File: src/rtl/mem_arb_pkg.sv
// Shared types and port identifiers for the main-memory arbiter.
// Port ids double as bit positions in the one-hot grant vector {if, dt, ld}.
package mem_arb_pkg;

  typedef enum logic {
    BOOT = 1'b0,
    RUN  = 1'b1
  } arb_state_e;

  localparam logic [1:0] PORT_LD   = 2'd0;
  localparam logic [1:0] PORT_DT   = 2'd1;
  localparam logic [1:0] PORT_IF   = 2'd2;
  localparam logic [1:0] PORT_NONE = 2'd3;

  // Collapse a one-hot (or empty) grant vector into its port id.
  function automatic logic [1:0] onehot_to_id(input logic [2:0] oh);
    logic [1:0] id;
    id = PORT_NONE;
    if (oh[PORT_LD])      id = PORT_LD;
    else if (oh[PORT_DT]) id = PORT_DT;
    else if (oh[PORT_IF]) id = PORT_IF;
    return id;
  endfunction

endpackage

File: src/rtl/arb_prio_sel.sv
// Combinational priority selector: ld > dt > if, with a starved fetch
// promoted above dt. During boot only the loader is eligible.
module arb_prio_sel
  import mem_arb_pkg::*;
(
  input  logic       ld_req,
  input  logic       dt_req,
  input  logic       if_req,
  input  logic       boot,
  input  logic       starved,
  output logic [2:0] gnt,
  output logic [1:0] gnt_id
);

  // NOTE: every output of an always_comb gets a default first, so no path
  // through the if-chain can leave it unassigned and infer a latch.
  always_comb begin
    gnt = '0;
    if (ld_req) begin
      gnt[PORT_LD] = 1'b1;
    end else if (!boot) begin
      if (if_req && starved)  gnt[PORT_IF] = 1'b1;
      else if (dt_req)        gnt[PORT_DT] = 1'b1;
      else if (if_req)        gnt[PORT_IF] = 1'b1;
    end
  end

  assign gnt_id = onehot_to_id(gnt);

endmodule

File: src/rtl/mem_port_arbiter.sv
// Arbitrates the single-ported synchronous-read main memory between the
// UART loader, core data port and core fetch port, and sequences boot.
module mem_port_arbiter
  import mem_arb_pkg::*;
#(
  parameter int ADDR_W       = 14,
  parameter int DATA_W       = 32,
  parameter int STARVE_LIMIT = 4,
  parameter bit BOOT_EN      = 1'b1
) (
  input  logic                  clk,
  input  logic                  rst,

  input  logic                  ld_req,
  input  logic                  ld_we,
  input  logic [ADDR_W-1:0]     ld_addr,
  input  logic [DATA_W-1:0]     ld_wdata,
  input  logic [DATA_W/8-1:0]   ld_wstrb,
  output logic                  ld_gnt,
  output logic                  ld_rvalid,
  output logic [DATA_W-1:0]     ld_rdata,

  input  logic                  dt_req,
  input  logic                  dt_we,
  input  logic [ADDR_W-1:0]     dt_addr,
  input  logic [DATA_W-1:0]     dt_wdata,
  input  logic [DATA_W/8-1:0]   dt_wstrb,
  output logic                  dt_gnt,
  output logic                  dt_rvalid,
  output logic [DATA_W-1:0]     dt_rdata,

  input  logic                  if_req,
  input  logic [ADDR_W-1:0]     if_addr,
  output logic                  if_gnt,
  output logic                  if_rvalid,
  output logic [DATA_W-1:0]     if_rdata,

  input  logic                  boot_done,
  output logic                  core_stall,

  output logic                  mem_en,
  output logic [DATA_W/8-1:0]   mem_we,
  output logic [ADDR_W-1:0]     mem_addr,
  output logic [DATA_W-1:0]     mem_wdata,
  input  logic [DATA_W-1:0]     mem_rdata
);

  localparam int                CNT_W   = $clog2(STARVE_LIMIT + 1);
  localparam logic [CNT_W-1:0]  CNT_MAX = CNT_W'(STARVE_LIMIT);
  localparam arb_state_e        RST_ST  = BOOT_EN ? BOOT : RUN;

  arb_state_e       state_q, state_d;
  logic [CNT_W-1:0] starve_cnt, starve_cnt_d;
  logic             resp_v;
  logic [1:0]       resp_id;

  logic [2:0]       sel_gnt, gnt;
  logic [1:0]       sel_id, gnt_id;
  logic             starved;

  assign starved = (starve_cnt == CNT_MAX);

  arb_prio_sel u_sel (
    .ld_req  (ld_req),
    .dt_req  (dt_req),
    .if_req  (if_req),
    .boot    (state_q == BOOT),
    .starved (starved),
    .gnt     (sel_gnt),
    .gnt_id  (sel_id)
  );

  // Grants are masked while reset is held so every output shows its reset
  // value immediately, independent of the requests.
  assign gnt    = rst ? 3'b000    : sel_gnt;
  assign gnt_id = rst ? PORT_NONE : sel_id;

  assign ld_gnt = gnt[PORT_LD];
  assign dt_gnt = gnt[PORT_DT];
  assign if_gnt = gnt[PORT_IF];

  always_comb begin
    state_d    = state_q;
    core_stall = 1'b0;
    unique case (state_q)
      BOOT: begin
        core_stall = 1'b1;
        if (boot_done) state_d = RUN;
      end
      RUN: ;
      default: state_d = RST_ST;
    endcase
  end

  // Fetch only counts as losing arbitration once the core is running.
  always_comb begin
    starve_cnt_d = '0;
    if (state_q == RUN && if_req && !gnt[PORT_IF])
      starve_cnt_d = starved ? starve_cnt : starve_cnt + CNT_W'(1);
  end

  always_comb begin
    mem_en    = 1'b0;
    mem_we    = '0;
    mem_addr  = '0;
    mem_wdata = '0;
    unique case (gnt_id)
      PORT_LD: begin
        mem_en    = 1'b1;
        mem_we    = ld_we ? ld_wstrb : '0;
        mem_addr  = ld_addr;
        mem_wdata = ld_wdata;
      end
      PORT_DT: begin
        mem_en    = 1'b1;
        mem_we    = dt_we ? dt_wstrb : '0;
        mem_addr  = dt_addr;
        mem_wdata = dt_wdata;
      end
      PORT_IF: begin
        mem_en    = 1'b1;
        mem_addr  = if_addr;
      end
      default: ;
    endcase
  end

  // NOTE: sequential state uses non-blocking assignments so every register
  // samples the pre-edge value of its inputs regardless of statement order.
  always_ff @(posedge clk or posedge rst) begin
    if (rst) begin
      state_q    <= RST_ST;
      starve_cnt <= '0;
      resp_v     <= 1'b0;
      resp_id    <= PORT_NONE;
    end else begin
      state_q    <= state_d;
      starve_cnt <= starve_cnt_d;
      resp_v     <= |gnt;
      resp_id    <= gnt_id;
    end
  end

  // Every grant, read or write, produces exactly one response next cycle.
  assign ld_rvalid = resp_v && (resp_id == PORT_LD);
  assign dt_rvalid = resp_v && (resp_id == PORT_DT);
  assign if_rvalid = resp_v && (resp_id == PORT_IF);

  assign ld_rdata = ld_rvalid ? mem_rdata : '0;
  assign dt_rdata = dt_rvalid ? mem_rdata : '0;
  assign if_rdata = if_rvalid ? mem_rdata : '0;

endmodule

File: config.mk
export PLATFORM = asap7
export DESIGN_NAME = mem_port_arbiter
export DESIGN_NICKNAME = d
export VERILOG_FILES = /design/src/rtl/mem_arb_pkg.sv /design/src/rtl/arb_prio_sel.sv /design/src/rtl/mem_port_arbiter.sv
export SDC_FILE = /design/constraint.sdc
export NUM_CORES = 1
export LEC_CHECK = 0
export ABC_AREA = 1
export ABC_CLOCK_PERIOD_IN_PS = 455
export CAP_MARGIN = 0
export CORE_AREA = 0.8 0.8 9.7 9.9
export CORNER = WC
export CTS_BUF_LIST = BUFx4_ASAP7_75t_R
export DETAILED_ROUTE_END_ITERATION = 16
export DIE_AREA = 0 0 10.5 10.7
export DONT_BUFFER_PORTS = 1
export PLACE_DENSITY_LB_ADDON = 0.3
export SLEW_MARGIN = 0
export SYNTH_ARGS = -nofsm -noshare
export SYNTH_HDL_FRONTEND = slang
export SYNTH_HIERARCHICAL = 1
export SYNTH_MINIMUM_KEEP_SIZE = 0
export SYNTH_SLANG_ARGS = --single-unit
File: constraint.sdc
# times in ps, capacitances in fF
create_clock -name clk -period 455 [get_ports clk]
set_input_delay 68.25 -clock clk [delete_from_list [all_inputs] [get_ports clk]]
set_output_delay 68.25 -clock clk [all_outputs]
set_load 1 [all_outputs]
==> impl_metrics.toml, run 1 <==
[clock_tree]
cts_tree = "done"
cts_buffers = 3
cts.sinks = 7
clock_path_buffers = 2
insertion_delay_ps = 66
cts-htree-levels = 1
cts-root-buf = "BUFx4"
clk_pin_slew_worst_paths_ps = 21

[logic_synthesis]
synth_seq_cells = 7
synth.largest_area_cell = "NAND3x1"
yosysWarnings = 33
synthCells = 339
synth-xor-area-share = 0.00452
synthAdderAreaFrac = 0
synthFlopType = "DFFASRHQNx1"
syn_area_um2 = 35.5
yosys-top-cells-area = "NAND3x1 27%, AND2x2 24%, OAI21x1 11%"
synth_commonest_cells = "98 x AND2x2, 59 x NAND3x1, 51 x INVx1, 34 x NAND2x1, 33 x OAI21x1"
synth.top_cell.area_share = 0.266
avgSynthCellArea_um2 = 0.105
synth_comb_area_leader = "simple AND/OR/NAND/NOR gates"
synth.most_common_cell = "AND2x2"
async_flop_share = 1.00
yosysUniqueCellTypes = 23
synth_compound_area_frac = 0.144
synth-simple-area-share = 0.641
ys_seq_area_frac = 0.0747

[timing]
hold_viol_final = 0
drv_slew = 0
tns_ps = -3334
finalWorstSetupSlack_ps = -72.5
max_slew_margin = 0.643
setup_viol = 51
finClkSkew_ps = 2.75
clock.fmax_ghz = 1.90
rsz0062_at_grt = "yes"
fin_crit_sh = 1.16
tightest_slew_ps = 114
fin_crit_ps = 528

[worst_setup_path]
cp-start-kind = "flop"
crit_fanout = 7
critPathCapture = "mem_wdata[21]"
end_kind = "output pin"
r2r_setup_slack_ps = 70
r2r-start = "starve_cnt[1]"
worst_r2r_endpoint = "starve_cnt[2]"
reg2reg_depth = 9
critPathLaunch = "starve_cnt[1]"
cp.arrival_ps = 459
path_class = "reg -> out"
required_ps = 387

[layout]
drive_gt1_frac = 0.543
utilization = 0.593
area_growth_pct = 31.9
diodes = 0
nets = 527
instances_no_fill = 438

[placed_design]
dpl_worst_slack_ps = -0.330
portBuffers = 0
gp_congestion = 0.568
dp.cells = 415
dpl.hpwl_um = 908

[global_route]
grt_pass1_wl_um = 1570
first_global_vias = 3248
grt_max_degree = 34
track_usage = 0.106
gr-total-overflow = 0

[route]
drcViolationCount = 0
firstDrtPassIters = 2
viasPerCell = 7.05
wl_um = 1140
routedWlPerCell_um = 2.60
postRouteAntennaNets = 0
drt_iter0_markers = 53
vias = 3086

[flow_run]
drv_cap = 0

[floorplanning]
rows = 33
die-area_um2 = 112
initial_core_util = 0.450
coreArea_um2 = 78.9
die_x_um = 10.5
io_pins = 308
die-height_um = 10.7

[power_and_ir_drop]
vdd_drop_max_v = 0.000812
pwr_density_cell_mw_per_mm2 = 2040
leakagePower_nw = 627

[worst_hold_path]
worst_hold_path_type = "in -> reg"
min_from = "boot_done"

[run_status]
violations = "setup timing"
status = "finished, violations left"
==> cell type report <==
type                            instances  area (um2)
Sequential cell                         7        2.65
Tap cell                               66        1.92
Clock buffer                            4       0.408
Multi-Input combinational cell        251        32.4
Fill cell                             357        32.1
Timing Repair Buffer                   48        6.49
Tie cell                                7       0.306
Inverter                               55        2.61
==> worst min-delay path by stage <==
stage,to,slack (ps),depth (start not counted)
detailed placement,state_q,58,1
global placement,state_q,58,1
global route,state_q,10,1
finish,state_q,11,1
CTS,state_q,12,1
floorplan,resp_v,54,1
==> repair_timing <==
item / 4_1_cts / 5_1_grt
endpoints found under the setup margin: 51 / 52
pin swaps: 20 / 35
gates cloned: 3 / 3
hold endpoints to repair: 7 / 0
hold buffers: 1 / 0
setup buffers: 9 / 5
gates resized for setup: 48 / 35
==> per-layer routing <==
layer  track usage  wire length [um]  vias to the layer above
M7               0                 0                        -
M6               0                 0                        0
M5          0.0502               138                        0
M4          0.0855               215                      164
M3           0.199               490                      376
M2           0.188               296                     1464
M1               -                 -                     1082
==> through the flow <==
stage / hold WS, ps / area [um2] / power [mW]
floorplan: 54.1 / 35.9 / 0.0553
global placement: 58.1 / 38.4 / 0.0614
detailed placement: 58.4 / 38.4 / 0.0618
CTS: 11.8 / 43.4 / 0.0887
global route: 9.51 / 46.8 / 0.0992
finish: 11.1 / 46.8 / 0.0954
==> flip-flops by register name, indices dropped and copies added (netlist names) <==
register    flops
starve_cnt      3
resp_id         2
resp_v          1
state_q         1
==> worst max-delay path, stage by stage (launching register included) <==
cell and delay (ps):
DFFASRHQNx1 100, AND3x4 57, INVx2 13, AOI21x1 19
AOI21x1 35, BUFx6f 39, INVx5 19, NAND2x2 41
BUFx6f 45, OAI21x1 21
==> layout by cell type, fill, tap and decap left out <==
cell type / n
OR2x2: 1
OAI21x1: 33
AOI21x1: 5
OAI22x1: 4
DFFASRHQNx1: 7
INVx2: 6
AND3x1: 3
NAND3x1: 28
AO21x1: 1
NAND2x1: 30
AND3x4: 1
BUFx3: 9
OR3x1: 2
NAND3x2: 31
NOR2x1: 3
AND2x4: 3
BUFx6f: 14
BUFx4f: 3
XNOR2x2: 1
INVx5: 2
BUFx4: 4
BUFx12f: 9
AND2x2: 98
INVx1: 47
BUFx2: 13
NAND2x2: 5
NOR2x2: 2
TIEHIx1: 7
==> where the power goes <==
part / switching (mW) / internal [mW] / leakage (nW) / total (mW)
logic: 0.0359 / 0.0281 / 603 / 0.0646
registers: 0.000708 / 0.0123 / 17.0 / 0.0131
clock network: 0.00556 / 0.0122 / 6.60 / 0.0178
total: 0.0421 / 0.0527 / 627 / 0.0954
==> cells by family after synthesis <==
kind of cell / count (synthesis)
xor+xnor: 1
other cells: 1
simple gates: 207
buf+inv: 80
compound gates: 43
flops: 7
No activity file was read; power rests on OpenSTA's default activity.
==> inputs of run 2 (changes only) <==
--- a/config.mk
+++ b/config.mk
@@ -15,6 +15,7 @@
 export DIE_AREA = 0 0 10.5 10.7
 export DONT_BUFFER_PORTS = 1
 export PLACE_DENSITY_LB_ADDON = 0.3
+export SKIP_CTS_REPAIR_TIMING = 1
 export SLEW_MARGIN = 0
 export SYNTH_ARGS = -nofsm -noshare
 export SYNTH_HDL_FRONTEND = slang
==> impl_metrics.toml, run 2 (synthesis results as in run 1) <==
[global_route]
grt_max_degree = 34
track_usage = 0.0999
grt_pass1_wl_um = 1490
gr-total-overflow = 0
first_global_vias = 3116

[timing]
fin_crit_sh = 1.14
clock.fmax_ghz = 1.93
tightest_slew_ps = 115
hold_slack_ps = 12.5
fin_crit_ps = 518
setup_viol = 51
drv_slew = 0
max_slew_margin = 0.640
finalWorstSetupSlack_ps = -62.6
finClkSkew_ps = 2.24
rsz0062_at_grt = "yes"
hold_viol_final = 0

[layout]
diodes = 0
reg.largest.list = "starve_cnt x3, resp_id x2"
regMostFlops = "starve_cnt"
layout_commonest_cell = "AND2x2"
drive_gt1_frac = 0.477
largest_reg_flops = 3
nets = 522
final_cell_mix = "98 x AND2x2, 48 x NAND3x1, 47 x INVx1, 33 x OAI21x1, 32 x NAND2x1"
fin_area_um2 = 42.8
area_growth_pct = 20.6

[placed_design]
gp_congestion = 0.568
portBuffers = 0
placed_area_um2 = 38.4
dpl.hpwl_um = 908

[route]
m2_length_um = 296
wl_um = 1060
drt_iter0_markers = 38
postRouteAntennaNets = 0
drcViolationCount = 0
viasPerCell = 7.01
m3_length_um = 422
firstDrtPassIters = 2
vias = 3034
routedWlPerCell_um = 2.44
dr_wl_m4_um = 200

[power_and_ir_drop]
pwr_density_cell_mw_per_mm2 = 2040
intPower_uw = 49.1
combPwrFrac = 0.653
p_sw_uw = 37.7
p_seq_frac = 0.149
leakagePower_nw = 579
clock_power_share = 0.198
switching_share = 0.432
vdd_drop_max_v = 0.000836

[clock_tree]
cts_tree = "done"
cts_buffers = 3
clk_pin_slew_worst_paths_ps = 19
cts-root-buf = "BUFx4"
insertion_delay_ps = 65
cts-htree-levels = 1
cts.sinks = 7
clock_path_buffers = 2

[worst_setup_path]
path_class = "reg -> out"
required_ps = 387
end_kind = "output pin"
cp.arrival_ps = 449
cp-start-kind = "flop"
crit_fanout = 7

[floorplanning]
rows = 33
die-area_um2 = 112
initial_core_util = 0.450
die-height_um = 10.7
coreArea_um2 = 78.9
io_pins = 308
die_x_um = 10.5

[flow_run]
drv_cap = 0

[worst_hold_path]
worst_hold_path_type = "in -> reg"

[run_status]
status = "finished, violations left"
violations = "setup timing"
run 2: final timing paths:
kind / to / startpoint / cells past startpoint / slack, ps
worst max-delay path: mem_wdata[21] / starve_cnt[0] / 9 / -63
max in group asynchronous: resp_id[0] / rst / 2 / 388
min in group asynchronous: state_q / rst / 2 / 17
worst min register to register: starve_cnt[2] / starve_cnt[2] / 4 / 131
worst min-delay path: state_q / boot_done / 1 / 13
worst max register to register: starve_cnt[2] / starve_cnt[0] / 9 / 75
run 2: final cells by class:
class	instances	area (um2)
Tap cell	66	1.92
Sequential cell	7	2.65
Multi-Input combinational cell	251	29.7
Fill cell	389	36.1
Tie cell	7	0.306
Clock buffer	4	0.408
Inverter	55	2.61
Timing Repair Buffer	43	5.23
run 2: critical path, cell delays in order (launching register included):
cell and delay (ps):
DFFASRHQNx1 98, AND3x4 53, INVx2 12, AOI21x1 19, AOI21x1 34, BUFx6f 40, INVx6 18, NAND2x2 40
BUFx6f 45, OAI21x1 21
run 2: metal layers:
layer,GRT usage,vias up,share of wire
M3,0.178,358,0.40
M1,-,1085,-
M5,0.0563,0,0.13
M6,0,0,0
M2,0.179,1427,0.28
M4,0.0837,164,0.19
M7,0,-,0
run 2: through the flow:
| step | worst slack, ps | setup TNS [ps] | power, mW | util | std cells |
|---|---|---|---|---|---|
| floorplan | -4.01 | -127 | 0.0553 | - | 345 |
| global placement | 6.05 | 0 | 0.0614 | 0.487 | 415 |
| detailed placement | -0.330 | -0.330 | 0.0618 | 0.487 | 415 |
| CTS | -73.1 | -3203 | 0.0794 | 0.492 | 419 |
| global route | -81.9 | -3744 | 0.0911 | 0.543 | 433 |
| finish | -62.6 | -2814 | 0.0874 | 0.543 | 433 |
run 2: power groups by stage:
stage / clock, mW / combinational (mW) / sequential, mW
3_5_place_dp: 0 / 0.0487 / 0.0132
4_1_cts: 0.0177 / 0.0487 / 0.0129
5_1_grt: 0.0182 / 0.0598 / 0.0131
2_1_floorplan: 0 / 0.0417 / 0.0136
3_3_place_gp: 0 / 0.0483 / 0.0132
6_report: 0.0173 / 0.0570 / 0.0131
==> inputs of run 3 (changes only) <==
--- a/config.mk
+++ b/config.mk
@@ -5,15 +5,15 @@
 export SDC_FILE = /design/constraint.sdc
 export NUM_CORES = 1
 export LEC_CHECK = 0
-export ABC_AREA = 1
 export ABC_CLOCK_PERIOD_IN_PS = 455
 export CAP_MARGIN = 0
-export CORE_AREA = 0.8 0.8 9.7 9.9
+export CORE_AREA = 0.8 0.8 9.9 10.1
 export CORNER = WC
 export CTS_BUF_LIST = BUFx4_ASAP7_75t_R
 export DETAILED_ROUTE_END_ITERATION = 16
-export DIE_AREA = 0 0 10.5 10.7
+export DIE_AREA = 0 0 10.7 10.9
 export DONT_BUFFER_PORTS = 1
+export GPL_ROUTABILITY_DRIVEN = 0
 export PLACE_DENSITY_LB_ADDON = 0.3
 export SKIP_CTS_REPAIR_TIMING = 1
 export SLEW_MARGIN = 0
==> impl_metrics.toml, run 3 <==
[logic_synthesis]
yosys-top-cells-area = "AND2x2 35%, AO22x2 15%, DFFASRHQNx1 9.1%"
yosysWarnings = 33
synth.largest_area_cell = "AND2x2"
syn_area_um2 = 29.1
synth_seq_cells = 7
synth_commonest_cells = "115 x AND2x2, 30 x AO22x2, 28 x AO21x1, 27 x BUFx2, 18 x OA211x2"
yosysUniqueCellTypes = 23
async_flop_share = 1.00
ys_seq_area_frac = 0.0913
avgSynthCellArea_um2 = 0.102
synthCells = 284
synth.top_cell.area_share = 0.346
synth.most_common_cell = "AND2x2"
synthFlopType = "DFFASRHQNx1"

[worst_setup_path]
required_ps = 387
cp-start-kind = "flop"
reg2reg_depth = 7
path_class = "reg -> out"
crit_fanout = 6
worst-path-stages = 9
path_delay_family = "buffers and inverters"
cp.buffers_inverters = 4
critPathLaunch = "starve_cnt[2]"
crit_path_max_incr_delay_ps = 92
slowest_stage = "DFFASRHQNx1"
cp.arrival_ps = 465
worstPathCellList = "INVx1, AND3x2, BUFx3, OA211x2, NOR2x2, INVx4, NOR2x2, BUFx3, AO22x2"
end_kind = "output pin"
r2r-start = "starve_cnt[2]"

[power_and_ir_drop]
clock_power_share = 0.234
p_sw_uw = 25.5
switching_share = 0.346
intPower_uw = 47.6
p_total_uw = 73.6
p_seq_frac = 0.176
combPwrFrac = 0.590
leakagePower_nw = 484
vdd_drop_max_v = 0.000650
pwr_density_cell_mw_per_mm2 = 2370

[timing]
finalWorstSetupSlack_ps = -78.3
finClkSkew_ps = 1.95
clock.fmax_ghz = 1.88
setup_viol = 51
fin_crit_sh = 1.17
drv_slew = 0
tightest_slew_ps = 230
max_slew_margin = 0.281
hold_viol_final = 0
rsz0062_at_grt = "yes"
fin_crit_ps = 533

[layout]
drive_gt1_frac = 0.755
final_cell_mix = "113 x AND2x2, 32 x AO22x2, 28 x AO21x1, 18 x OA211x2, 10 x INVx1"
nets = 429
layout_commonest_cell = "AND2x2"
regMostFlops = "starve_cnt"
fillers = 409
reg.largest.list = "starve_cnt x3, resp_id x2"
largest_reg_flops = 3
multiInputGateArea_um2 = 22.4
area_growth_pct = 6.77
utilization = 0.373
diodes = 0
regArea_um2 = 2.65

[floorplanning]
die-height_um = 10.9
die-area_um2 = 117
die_x_um = 10.7
io_pins = 308
initial_core_util = 0.349
coreArea_um2 = 83.3
rows = 34

[worst_hold_path]
min_from = "boot_done"
worst_hold_path_type = "in -> reg"
holdPathStages = 1

[route]
m2_length_um = 232
top_layer = "M5"
postRouteAntennaNets = 0
m3_length_um = 363
drcViolationCount = 0
firstDrtPassIters = 4
dr_wl_m4_um = 295
vias = 2693
wl_um = 986
viasPerCell = 7.87
drt_iter0_markers = 59
routedWlPerCell_um = 2.88

[global_route]
gr-total-overflow = 0
track_usage = 0.0897
grt_pass1_wl_um = 1350
grt_max_degree = 34
first_global_vias = 2609

[clock_tree]
cts-htree-levels = 1
cts-root-buf = "BUFx4"
clock_path_buffers = 2
cts_tree = "done"
insertion_delay_ps = 65
cts_buffers = 3
clk_pin_slew_worst_paths_ps = 19
cts.sinks = 7

[run_status]
violations = "setup timing"
status = "finished, violations left"

[placed_design]
portBuffers = 0
dpl.hpwl_um = 859

[flow_run]
drv_cap = 0
-- run 3: cell count changes in the layout (fill, tap and decap cells not counted), moves of 11 or more --
cell	previous run	this run
AO22x2	0	32
AND2x2	98	113
NAND3x1	48	0
INVx1	47	10
NAND3x2	11	0
OAI21x1	33	1
OA211x2	0	18
NAND2x1	32	1
AO21x1	1	28
-- run 3: worst paths after layout --
kind / slack (ps) / endpoint
max in group asynchronous: 321 / resp_id[1]
hold / removal: 13 / state_q
hold reg to reg: 130 / starve_cnt[2]
setup reg to reg: 101 / starve_cnt[0]
min in group asynchronous: 37 / starve_cnt[1]
setup / recovery: -78 / mem_wdata[2]
-- run 3: cells by family (layout without fill, tap and decap cells) --
group,count (synthesis),in the layout,share of synthesized area
AOI/OAI and AO/OA,83,83,0.336
xor gates and xnor gates,1,1,0.00552
buffers and inverters,58,41,0.158
DFF,7,7,0.0913
other,1,7,0.00150
and+or+nand+nor,134,135,0.408
-- run 3: stage by stage --
| stage | std cells | hold WS (ps) | cell area (um2) | setup slack (ps) | TNS (ps) |
|---|---|---|---|---|---|
| after floorplan | 290 | 82.6 | 29.7 | -45.9 | -2217 |
| after global placement | 331 | 84.0 | 29.2 | -28.1 | -1059 |
| after detailed placement | 331 | 84.1 | 29.2 | -30.3 | -1103 |
| after CTS | 335 | 12.2 | 29.6 | -103 | -4827 |
| after global routing | 342 | 11.1 | 31.0 | -97.0 | -4599 |
| final | 342 | 13.1 | 31.0 | -78.3 | -3696 |
-- run 3: per-layer routing --
| layer | up-vias | track usage |
|---|---|---|
| M6 | 0 | 0 |
| M3 | 414 | 0.155 |
| M5 | 0 | 0.0423 |
| M7 | - | 0 |
| M1 | 916 | - |
| M2 | 1216 | 0.128 |
| M4 | 147 | 0.127 |
-- run 3: layout make-up --
cell class              count  area share
multi-input cells         219       0.723
flip-flops and latches      7      0.0855
repair buffers             25      0.0841
well taps                  68      0.0639
inverters                  12      0.0207
clock buffers               4      0.0132
tie cells                   7     0.00986
-- run 3: power by group through the flow --
stage          clock, mW  sequential [mW]  combinational [mW]
2_1_floorplan          0           0.0137              0.0408
3_3_place_gp           0           0.0132              0.0400
3_5_place_dp           0           0.0132              0.0402
4_1_cts           0.0175           0.0130              0.0403
5_1_grt           0.0183           0.0130              0.0455
6_report          0.0172           0.0130              0.0434
